<file path="src/rtl/exception_redirect_pkg.sv">
// Shared types and constants for the exception/ERET redirect path:
// exception codes, exception vector addresses and the sequencer state enum.
package exception_redirect_pkg;

    typedef enum logic [4:0] {
        EX_INT  = 5'h00,
        EX_MOD  = 5'h01,
        EX_TLBL = 5'h02,
        EX_TLBS = 5'h03,
        EX_ADEL = 5'h04,
        EX_ADES = 5'h05,
        EX_IBE  = 5'h06,
        EX_DBE  = 5'h07,
        EX_SYS  = 5'h08,
        EX_BP   = 5'h09,
        EX_RI   = 5'h0a,
        EX_CPU  = 5'h0b,
        EX_OV   = 5'h0c,
        EX_TR   = 5'h0d
    } exc_code_t;

    localparam logic [31:0] VEC_GEN      = 32'h8000_0180;
    localparam logic [31:0] VEC_INT      = 32'h8000_0200;
    localparam logic [31:0] VEC_GEN_BOOT = 32'hbfc0_0380;
    localparam logic [31:0] VEC_INT_BOOT = 32'hbfc0_0400;

    typedef enum logic [1:0] {
        IDLE     = 2'd0,
        FLUSH    = 2'd1,
        REDIRECT = 2'd2
    } redir_state_t;

endpackage

</file>
<file path="src/rtl/exception_redirect_vector_sel.sv">
// Combinational redirect-target select: exception vector from BEV/IV/code,
// or the ERET return address from EPC / ErrorEPC.
module exc_vector_sel
    import exception_redirect_pkg::*;
(
    input  logic [4:0]  code,
    input  logic        bev,
    input  logic        iv,
    input  logic        eret,
    input  logic        erl,
    input  logic [31:0] epc,
    input  logic [31:0] error_epc,
    output logic [31:0] pc
);

    always_comb begin
        pc = VEC_GEN;
        if (eret) begin
            pc = erl ? error_epc : epc;
        end else if (code == EX_INT) begin
            case ({bev, iv})
                2'b00:   pc = VEC_GEN;
                2'b01:   pc = VEC_INT;
                2'b10:   pc = VEC_GEN_BOOT;
                default: pc = VEC_INT_BOOT;
            endcase
        end else begin
            pc = bev ? VEC_GEN_BOOT : VEC_GEN;
        end
    end

endmodule

</file>
<file path="src/rtl/exception_redirect.sv">
// Turns committed exceptions/ERETs into a flush-then-redirect sequence toward
// fetch, and registers the interrupt request for the next committing instruction.
module exception_redirect
    import exception_redirect_pkg::*;
#(
    parameter int FLUSH_CYCLES = 2
) (
    input  logic        clk,
    input  logic        resetn,
    input  logic        status_ie,
    input  logic        status_exl,
    input  logic        status_erl,
    input  logic        status_bev,
    input  logic [7:0]  status_im,
    input  logic [7:0]  cause_ip,
    input  logic        cause_iv,
    input  logic [31:0] cp0_epc,
    input  logic [31:0] cp0_error_epc,
    input  logic        commit_valid,
    input  logic        commit_exc,
    input  logic [4:0]  commit_code,
    input  logic        commit_eret,
    output logic        int_req_o,
    output logic        commit_stall_o,
    output logic        flush_o,
    output logic        redirect_valid_o,
    output logic [31:0] redirect_pc_o,
    input  logic        redirect_ready
);

    localparam int CW = $clog2(FLUSH_CYCLES + 1);

    redir_state_t   state_q, state_d;
    logic [CW-1:0]  cnt_q, cnt_d;
    logic [31:0]    pc_q, pc_d;
    logic           int_req_q, flush_q, redirect_valid_q, stall_q;

    logic           hit;
    logic           accept;
    logic [31:0]    target;

    assign hit    = status_ie & ~status_exl & ~status_erl & (|(cause_ip & status_im));
    assign accept = (state_q == IDLE) & commit_valid & (commit_exc | commit_eret);

    // Exception wins over ERET when both are flagged on the same commit.
    exc_vector_sel u_vec_sel (
        .code      (commit_code),
        .bev       (status_bev),
        .iv        (cause_iv),
        .eret      (commit_eret & ~commit_exc),
        .erl       (status_erl),
        .epc       (cp0_epc),
        .error_epc (cp0_error_epc),
        .pc        (target)
    );

    always_comb begin
        state_d = state_q;
        cnt_d   = cnt_q;
        pc_d    = pc_q;
        case (state_q)
            IDLE: begin
                if (accept) begin
                    state_d = FLUSH;
                    cnt_d   = CW'(FLUSH_CYCLES - 1);
                    pc_d    = target;
                end
            end
            FLUSH: begin
                if (cnt_q == '0) begin
                    state_d = REDIRECT;
                end else begin
                    cnt_d = cnt_q - CW'(1);
                end
            end
            REDIRECT: begin
                if (redirect_ready) begin
                    state_d = IDLE;
                end
            end
            default: state_d = IDLE;
        endcase
    end

    // Outputs are registered from the next state so they line up with state_q.
    always_ff @(posedge clk) begin
        if (!resetn) begin
            state_q          <= IDLE;
            cnt_q            <= '0;
            pc_q             <= '0;
            int_req_q        <= 1'b0;
            flush_q          <= 1'b0;
            redirect_valid_q <= 1'b0;
            stall_q          <= 1'b0;
        end else begin
            state_q          <= state_d;
            cnt_q            <= cnt_d;
            pc_q             <= pc_d;
            int_req_q        <= hit & (state_d == IDLE);
            flush_q          <= (state_d == FLUSH);
            redirect_valid_q <= (state_d == REDIRECT);
            stall_q          <= (state_d != IDLE);
        end
    end

    assign int_req_o        = int_req_q;
    assign flush_o          = flush_q;
    assign redirect_valid_o = redirect_valid_q;
    assign redirect_pc_o    = pc_q;
    assign commit_stall_o   = stall_q;

endmodule

</file>
<file path="config.mk">
export PLATFORM = asap7
export DESIGN_NAME = exception_redirect
export DESIGN_NICKNAME = d
export VERILOG_FILES = /design/src/rtl/exception_redirect_pkg.sv /design/src/rtl/exception_redirect_vector_sel.sv /design/src/rtl/exception_redirect.sv
export SDC_FILE = /design/constraint.sdc
export NUM_CORES = 1
export LEC_CHECK = 0
export ABC_AREA = 1
export BUFFER_PORTS_ARGS = -buffer_cell BUFx2_ASAP7_75t_R
export CAP_MARGIN = 20
export CORE_UTILIZATION = 48
export CORNER = WC
export DETAILED_ROUTE_END_ITERATION = 7
export PLACE_DENSITY = 0.86
export SLEW_MARGIN = 20
export SYNTH_ARGS = -nofsm -noshare
export SYNTH_HDL_FRONTEND = slang
export SYNTH_SLANG_ARGS = --single-unit
</file>
<file path="constraint.sdc">
# times in ps, capacitances in fF
create_clock -name clk -period 500 [get_ports clk]
set_clock_uncertainty 10 [all_clocks]
set_input_delay 50 -clock clk [delete_from_list [all_inputs] [get_ports clk]]
set_output_delay 50 -clock clk [all_outputs]
set_load 2 [all_outputs]
</file>
==> results of run 1 <==
==> stage by stage <==
step,utilization,total power [µW]
global placement,0.6384,147.8
detailed placement,0.6417,149.1
global route,0.6639,198.8
CTS,0.6639,193.7
finish,0.6639,192.6
floorplan,-,130.0
==> synth_stat cells <==
cell type	count	share of area
INVx1	46	0.057
OA21x2	42	0.12
DFFHQNx1	38	0.32
NOR2x1	28	0.070
AO21x1	25	0.062
OAI21x1	24	0.080
AOI21x1	20	0.066
NOR2x2	17	0.071
BUFx2	13	0.027
AND2x2	10	0.025
NAND2x1	9	0.022
BUFx6f	4	0.017
NOR3x1	3	0.014
AND3x1	2	0.0050
AO22x1	2	0.0075
AOI22x1	2	0.0083
INVx4	2	0.0050
OR3x1	2	0.0050
AND2x4	1	0.0042
AND4x1	1	0.0029
BUFx3	1	0.0025
NAND3x1	1	0.0046
OA22x2	1	0.0042
OR2x2	1	0.0025
==> kinds of logic (layout without fill, tap and decap cells) <==
group,after synthesis,after routing,synth area share
and+or+nand+nor,75,75,0.2255
buffers and inverters,66,205,0.1084
AOI/OAI and AO/OA,116,116,0.3505
DFF,38,38,0.3156
==> worst max-delay path, delay by kind of cell, from the launching register on <==
kind / cells / cell delay, ps
simple gates: 2 / 91
buf+inv: 2 / 98
flops: 1 / 117
compound gates: 2 / 55
==> where the power goes <==
group | total [µW] | internal (µW) | switching, µW | leakage (µW)
clock network | 45.7 | 21.8 | 23.9 | 0.0143
logic | 64.6 | 30.8 | 33.4 | 0.453
registers | 82.2 | 79.1 | 3.04 | 0.104
==> routing by layer <==
layer | vias to the layer above | GRT usage | wire, µm
M7 | - | 0 | 0
M6 | 0 | 0 | 0
M5 | 0 | 0.03761 | 61
M4 | 75 | 0.05075 | 114
M3 | 217 | 0.1758 | 362
M2 | 1456 | 0.1732 | 272
M1 | 1225 | - | -
==> sequential cells by signal, indices dropped and copies added (netlist names) <==
name	flops
cnt_q	2
commit_stall_o	1
flush_o	1
int_req_o	1
redirect_pc_o	32
state_q	1
==> final timing paths <==
path                                        start           endpoint  slack, ps  depth (start not counted)
worst min-delay path                    status_ie          int_req_o         10                          4
worst max-delay path                   state_q[1]  redirect_pc_o[27]        102                          6
worst min register to register  redirect_pc_o[16]  redirect_pc_o[16]         69                          1
worst max register to register         state_q[1]  redirect_pc_o[27]        102                          6
==> layout make-up <==
class                      instances  share of cell area
sequential                        38              0.2352
multi-input combinational        191              0.4293
clock buffer                       7             0.01640
clock inverter                     1            0.001548
inverter                          48             0.04673
tap                               62             0.03838
timing repair buffer             149              0.2324
==> timing repair <==
action / in CTS / in global routing
endpoints found under the setup margin: 0 / 0
hold buffers: 10 / 0
hold endpoints to repair: 10 / 0
==> impl_metrics.tcl, run 1 <==
set metrics [dict create \
    cp-start-kind "flop" \
    firstDrtPassIters 2 \
    avgSynthCellArea_um2 0.1190 \
    status "complete, no violations" \
    diodes 0 \
    instances_no_fill 496 \
    syn_inst 295 \
    fin_crit_sh 0.7968 \
    die_area_um2 111.3 \
    seq_area_frac_synth 0.3156 \
    dpl.cell_count 478 \
    slew_viol_final 0 \
    power_density_mw_per_mm2 4088 \
    clock_tree.buffer_depth 2 \
    drive_gt1_frac 0.5346 \
    hold_class "in2reg" \
    grt_pass1_wl_um 1287 \
    crit_arrival_ps 445 \
    cpMaxStageDelayCell "DFFHQNx1" \
    drc 0 \
    syn_to_final_growth_pct 34.18 \
    ir_drop_mv 1.227 \
    synth_nets 391 \
    place_worst_setup_slack_ps 109.5 \
    crit_type "reg2reg" \
    fmax_mhz 2510 \
    path_cells "INVx4, AO21x1, NOR2x2, BUFx2, AND2x4, AOI21x1" \
    ant_nets 0 \
    synth_area_um2 35.11 \
    hold_ws_ps 10.01 \
    vias 2973 \
    finalSetupTns_ps 0 \
    cts_tree "built" \
    crit_path_max_fanout 16 \
    setup_viol 0 \
    final_cell_mix "152 x BUFx2, 45 x INVx1, 42 x OA21x2" \
    h-tree-depth 2 \
    numCtsBuffers 5 \
    cts_resized 0 \
    dp_hpwl_um 654.7 \
    grt_overflow_total 0 \
    required_ps 547 \
    track_usage 0.08928 \
    grt_pass1_vias 3024 \
    die_x_um 10.55 \
    wire_per_inst_um 1.635 \
    multi_input_area_um2 20.22 \
    drt-total-wl_um 811 \
    port_buffers 131 \
    rsz0062_at_grt "no" \
    worst_pin_slew_ps 179.6 \
    end_kind "flop" \
    layout_commonest_cell "BUFx2" \
    max-slew-margin-rel 0.4387 \
    gp_congestion 0.5536 \
    cts.sinks 38 \
    drv_cap 0 \
    drt_iter0_markers 32 \
    fin_nets 529 \
    die_y_um 10.55 \
    worst_slack_ps 101.6 \
    grt_max_degree 42 \
    start_util 0.4948 \
    fin_crit_ps 398.4 \
    seqCellArea_um2 11.08 \
    ys_types 24 \
    hold_viol_final 0 \
    final_cell_area_um2 47.11 \
    placed_area_um2 45.53 \
    clkTransAtPathRegs_ps 60 \
    num_rows 31 \
    yosys_warnings 1 \
    cts_root_buffer "BUFx2" \
    ys_ff_latch 38 \
    cts_setup_buffers 0 \
    coreArea_um2 70.96 \
    fillers 380 \
    avgViaCountPerCell 5.994 \
    worstSkewPairLatency_ps 79 \
    leakagePower_uw 0.5717 \
    ioPinCount 132 \
    worst_path_largest_cell_delay_ps 117 \
]
Power figures use the tool's default switching activity.
==> run 2: changes to the inputs <==
clock period = 370 ps   (was 500 ps; I/O delays follow)
==> run 2 against run 1 <==
Against the previous run:
- register-to-register slack lost 91 ps
- sequential power grew 35%
- first-iteration DRC count fell by 3.1%
- sequential share of layout area down 0.88 points
- final cell count rose by 5.0%
- global-route usage grew 0.32 points
==> impl_metrics.tcl, run 2 (synthesized netlist as in run 1, its figures left out) <==
set metrics [dict create \
    r2r_end "commit_stall_o" \
    coreArea_um2 70.96 \
    avgViaCountPerCell 5.774 \
    die_y_um 10.55 \
    power_density_mw_per_mm2 5296 \
    grt_overflow_total 0 \
    die_area_um2 111.3 \
    power_uw 259.2 \
    final_cell_mix "176 x BUFx2, 45 x INVx1, 42 x OA21x2" \
    dp_hpwl_um 656.4 \
    syn_to_final_growth_pct 39.37 \
    drt_iter0_markers 31 \
    worstSkewPairLatency_ps 77 \
    finalSetupTns_ps 0 \
    crit_arrival_ps 408 \
    cp_common_cell "AO21x1" \
    cts_tree "built" \
    path_delay_family "flip-flops" \
    ant_nets 0 \
    num_rows 31 \
    ioPinCount 132 \
    firstDrtPassIters 4 \
    clock_tree.buffer_depth 2 \
    hold_start "cp0_error_epc[29]" \
    cp_num_buf_inv 3 \
    required_ps 418 \
    ir_drop_mv 1.744 \
    leakagePower_uw 0.6007 \
    vias 3008 \
    clkTransAtPathRegs_ps 53 \
    slew_viol_final 0 \
    fin_crit_sh 0.9725 \
    reg2reg_slack_ps 10 \
    setup_viol 0 \
    cpMaxStageDelayCell "DFFHQNx1" \
    drt-total-wl_um 831 \
    grt_pass1_wl_um 1342 \
    place_worst_setup_slack_ps -3.647 \
    path_cells "INVx4, AO21x1, NOR2x2, BUFx6f, NOR2x1, INVx1, AO21x1" \
    worst_slack_ps 10.16 \
    grt_max_degree 41 \
    layout_commonest_cell "BUFx2" \
    gp_congestion 0.5450 \
    diodes 0 \
    hold_class "in2reg" \
    fin_nets 554 \
    largest_reg_flops 32 \
    grt_pass1_vias 3096 \
    r2r_cells 7 \
    start_util 0.4948 \
    cts.sinks 38 \
    status "complete, no violations" \
    hold_ws_ps 3.006 \
    fmax_mhz 2779 \
    crit_path_max_fanout 10 \
    hold_viol_final 0 \
    cts_root_buffer "BUFx2" \
    port_buffers 131 \
    min_to "redirect_pc_o[29]" \
    placed_area_um2 45.78 \
    drc 0 \
    wire_per_inst_um 1.595 \
    end_kind "flop" \
    drive_gt1_frac 0.5599 \
    r2r_start "state_q[1]" \
    numCtsBuffers 5 \
    drv_cap 0 \
    worst_path_largest_cell_delay_ps 105 \
    final_cell_area_um2 48.93 \
    cp-start-kind "flop" \
    holdPathStages 4 \
    h-tree-depth 2 \
    worst_pin_slew_ps 129.8 \
    track_usage 0.09250 \
    fin_crit_ps 359.8 \
    die_x_um 10.55 \
    max-slew-margin-rel 0.5945 \
    crit_type "reg2reg" \
]
## run 2: cell types whose count changed in the layout (fill, tap and decap cells not counted)
| cell | before | now |
|---|---|---|
| BUFx10 | 2 | 1 |
| BUFx2 | 152 | 176 |
| BUFx3 | 0 | 3 |
| BUFx4f | 2 | 1 |
| BUFx6f | 0 | 1 |
| INVx3 | 1 | 0 |
| INVx4 | 2 | 1 |
| INVx8 | 0 | 1 |
## run 2: metrics by stage
step           cells    util
2_1_floorplan    295       -
3_3_place_gp     482  0.6452
3_5_place_dp     482  0.6452
4_1_cts          510  0.6768
5_1_grt          521  0.6895
6_report         521  0.6895
## run 2: timing repair
item,CTS,global route
hold buffers,20,4
endpoints found under the hold margin,11,3
setup buffers,0,7
endpoints found under the setup margin,1,19
gates resized for setup,1,4
## run 2: power breakdown
part	internal, µW	switching [µW]	total (µW)	leakage (µW)
Combinational	45.0	46.6	92.0	0.484
Clock	25.5	30.6	56.1	0.0118
Sequential	107	4.03	111	0.104
Total	177	81.2	259	0.601
## run 2: routing by layer
layer	routed length (µm)	vias up	part of all wire	global-route usage
M7	0	-	0	0
M6	0	0	0	0
M5	62	0	0.075	0.03761
M4	105	71	0.13	0.04892
M3	376	196	0.45	0.1817
M2	287	1466	0.35	0.1845
M1	-	1275	-	-
## run 2: layout make-up
class	count	area [µm²]
Sequential cell	38	11.08
Fill cell	371	22.03
Inverter	48	2.260
Clock buffer	8	0.7582
Tap cell	62	1.808
Multi-Input combinational cell	191	20.22
Timing Repair Buffer	174	12.80
## run 2: how the worst max path moves through the flow
stage	from	to	slack, ps	depth (start not counted)
2_1_floorplan	state_q[1]	redirect_pc_o[17]	0.4	7
4_1_cts	state_q[1]	redirect_pc_o[18]	0.9	6
3_3_place_gp	state_q[1]	commit_stall_o	8	7
5_1_grt	state_q[1]	commit_stall_o	-2	7
3_5_place_dp	state_q[1]	commit_stall_o	-4	7
6_report	state_q[1]	commit_stall_o	10	7
## run 2: tightest hold or removal path, delay by kind of cell
| kind | cells | cell delay [ps] |
|---|---|---|
| buffers and inverters | 2 | 50 |
| AO/OA/AOI/OAI | 2 | 30 |
==> run 3: changes to the inputs <==
CORE_UTILIZATION = 49   (was 48)
SYNTH_HIERARCHICAL = 1   (was not set)
SYNTH_MINIMUM_KEEP_SIZE = 0   (was not set)
==> run 3 against run 2 <==
Against the previous run:
- final cell count fell by 1.7%
- largest power group unchanged
- die area rose by 3.1%
- first-iteration DRC count rose by 55%
- critical path depth fell by 2
- hold slack improved by 0.44 ps
- clock power barely moved
- worst setup slack improved by 14 ps
- sequential share of layout area rose by 0.62 points
- highest routed layer unchanged
==> impl_metrics.tcl, run 3 <==
set metrics [dict create \
    synth-xor-area-share 0 \
    cts_tree "built" \
    ys_types 24 \
    p_int_uw 174.0 \
    worst_pin_slew_ps 127.9 \
    track_usage 0.08794 \
    fillers 437 \
    vias 3066 \
    die_area_um2 114.8 \
    syn_inst 319 \
    finalSetupTns_ps 0 \
    wl_m4_um 94 \
    layout_commonest_cell "BUFx2" \
    dp_hpwl_um 667.2 \
    fin_crit_ps 345.9 \
    clkTransAtPathRegs_ps 52 \
    end_kind "flop" \
    status "complete, no violations" \
    hold_class "in2reg" \
    drc 0 \
    port_buffers 131 \
    synth_area_um2 37.22 \
    num_rows 31 \
    drt-m2-wl_um 268 \
    slew_viol_final 0 \
    die_x_um 10.72 \
    yosys-top-cells-count "73 x INVx1, 71 x OA21x2, 39 x AOI21x1, 38 x DFFHQNx1, 23 x OAI21x1" \
    pwr-share-seq 0.437 \
    synth-compound-area-share 0.4093 \
    firstDrtPassIters 2 \
    synth-simple-area-share 0.1191 \
    async_flop_share 0 \
    yosys_warnings 33 \
    seqCellArea_um2 11.08 \
    final_cell_mix "141 x BUFx2, 73 x INVx1, 71 x OA21x2" \
    grt_overflow_total 0 \
    crit_arrival_ps 392 \
    synthAdderAreaFrac 0 \
    grt_max_degree 34 \
    cp-start-kind "flop" \
    hold_start "status_im[4]" \
    diodes 0 \
    cts.sinks 38 \
    drv_cap 0 \
    synth_nets 415 \
    start_util 0.5147 \
    synth_top_area_cell "DFFHQNx1" \
    ys_ff_latch 38 \
    setup_viol 0 \
    r2r_start "flush_o" \
    h-tree-depth 2 \
    crit_path_max_fanout 32 \
    ys.flop_type "DFFHQNx1" \
    ir_drop_mv 2.040 \
    fin_nets 545 \
    crit_type "reg2reg" \
    worstSkewPairLatency_ps 76 \
    numCtsBuffers 5 \
    coreArea_um2 72.32 \
    cts_root_buffer "BUFx2" \
    required_ps 416 \
    multi_input_area_um2 19.67 \
    worstSetupStartpoint "flush_o" \
    hold_ws_ps 3.451 \
    fin_crit_sh 0.9349 \
    p_comb_frac 0.341 \
    clockPowerShare 0.222 \
    seq_area_frac_synth 0.2977 \
    synth.most_common_cell "INVx1" \
    largest_reg_flops 32 \
    wire_per_inst_um 1.559 \
    cts_setup_buffers 0 \
    synth_comb_area_leader "compound AO/OA/AOI/OAI gates" \
    avgSynthCellArea_um2 0.1167 \
    leakagePower_uw 0.5738 \
    fmax_mhz 2891 \
    synth_area_leaders "DFFHQNx1 30%, OA21x2 19%, AOI21x1 12%, INVx1 8.6%, OAI21x1 7.2%" \
    ant_nets 0 \
    syn_to_final_growth_pct 27.93 \
    max-slew-margin-rel 0.6002 \
    m3_length_um 360 \
    drt_iter0_markers 48 \
    drt-total-wl_um 798 \
    sw_frac_of_total 0.3060 \
    switchingPower_uw 76.99 \
    synth_top_area_frac 0.2977 \
    power_density_mw_per_mm2 5283 \
    ioPinCount 132 \
    hold_viol_final 0 \
    rsz0062_at_grt "no" \
    gp_congestion 0.5215 \
    clock_tree.buffer_depth 2 \
    drive_gt1_frac 0.5267 \
    avgViaCountPerCell 5.988 \
    grt_pass1_wl_um 1301 \
    grt_pass1_vias 3055 \
    die_y_um 10.72 \
    reg2reg_slack_ps 24 \
]
run 3: area by class of cell:
type / count / area share
clock buffer: 8 / 0.01592
inverter: 78 / 0.07471
multi-input combinational: 183 / 0.4130
sequential: 38 / 0.2327
tap: 62 / 0.03797
timing repair buffer: 143 / 0.2257
run 3: power by group through the flow:
| stage | combinational [µW] | clock (µW) | sequential (µW) |
|---|---|---|---|
| 4_1_cts | 86.6 | 56.8 | 110 |
| 6_report | 85.9 | 55.8 | 110 |
| 2_1_floorplan | 62.5 | 0 | 114 |
| 5_1_grt | 90.5 | 59.8 | 110 |
| 3_3_place_gp | 85.0 | 0 | 114 |
| 3_5_place_dp | 86.0 | 0 | 114 |
run 3: layer usage:
layer  GRT usage  vias up  part of all wire
M7             0        -                 0
M6             0        0                 0
M5       0.04164        0             0.093
M4       0.04652       78              0.12
M3        0.1755      202              0.45
M2        0.1672     1520              0.34
M1             -     1266                 -
run 3: stage by stage:
stage                     worst slack, ps    util  power (µW)  cells  area (µm²)
after floorplan                     42.73       -       176.3    319       37.22
after global placement              25.20  0.6460       198.9    502       46.71
after detailed placement            17.85  0.6460       200.0    502       46.71
after CTS                           25.87  0.6585       253.2    512       47.62
after global routing                11.69  0.6585       260.6    512       47.62
final                               24.10  0.6585       251.6    512       47.62
run 3: repair_timing:
action	4_1_cts	5_1_grt
hold endpoints to repair	1	0
resized for setup	0	0
hold buffers	2	0
run 3: final timing paths:
path | cells past startpoint | end
worst max-delay path | 5 | redirect_pc_o[19]
worst min-delay path | 5 | int_req_o
worst max register to register | 5 | redirect_pc_o[19]
worst min register to register | 1 | cnt_q[0]
run 3: cells by family (layout without fill, tap and decap cells):
kind of cell    after synthesis  in the layout
compound gates              139            139
buf+inv                      98            229
simple gates                 44             44
flops                        38             38
run 3: critical path, cell delays in order (launching register included):
cell,delay (ps)
DFFHQNx1,115
NAND2x2,32
NOR2x1,27
BUFx5,64
AOI21x1,28
OA21x2,37
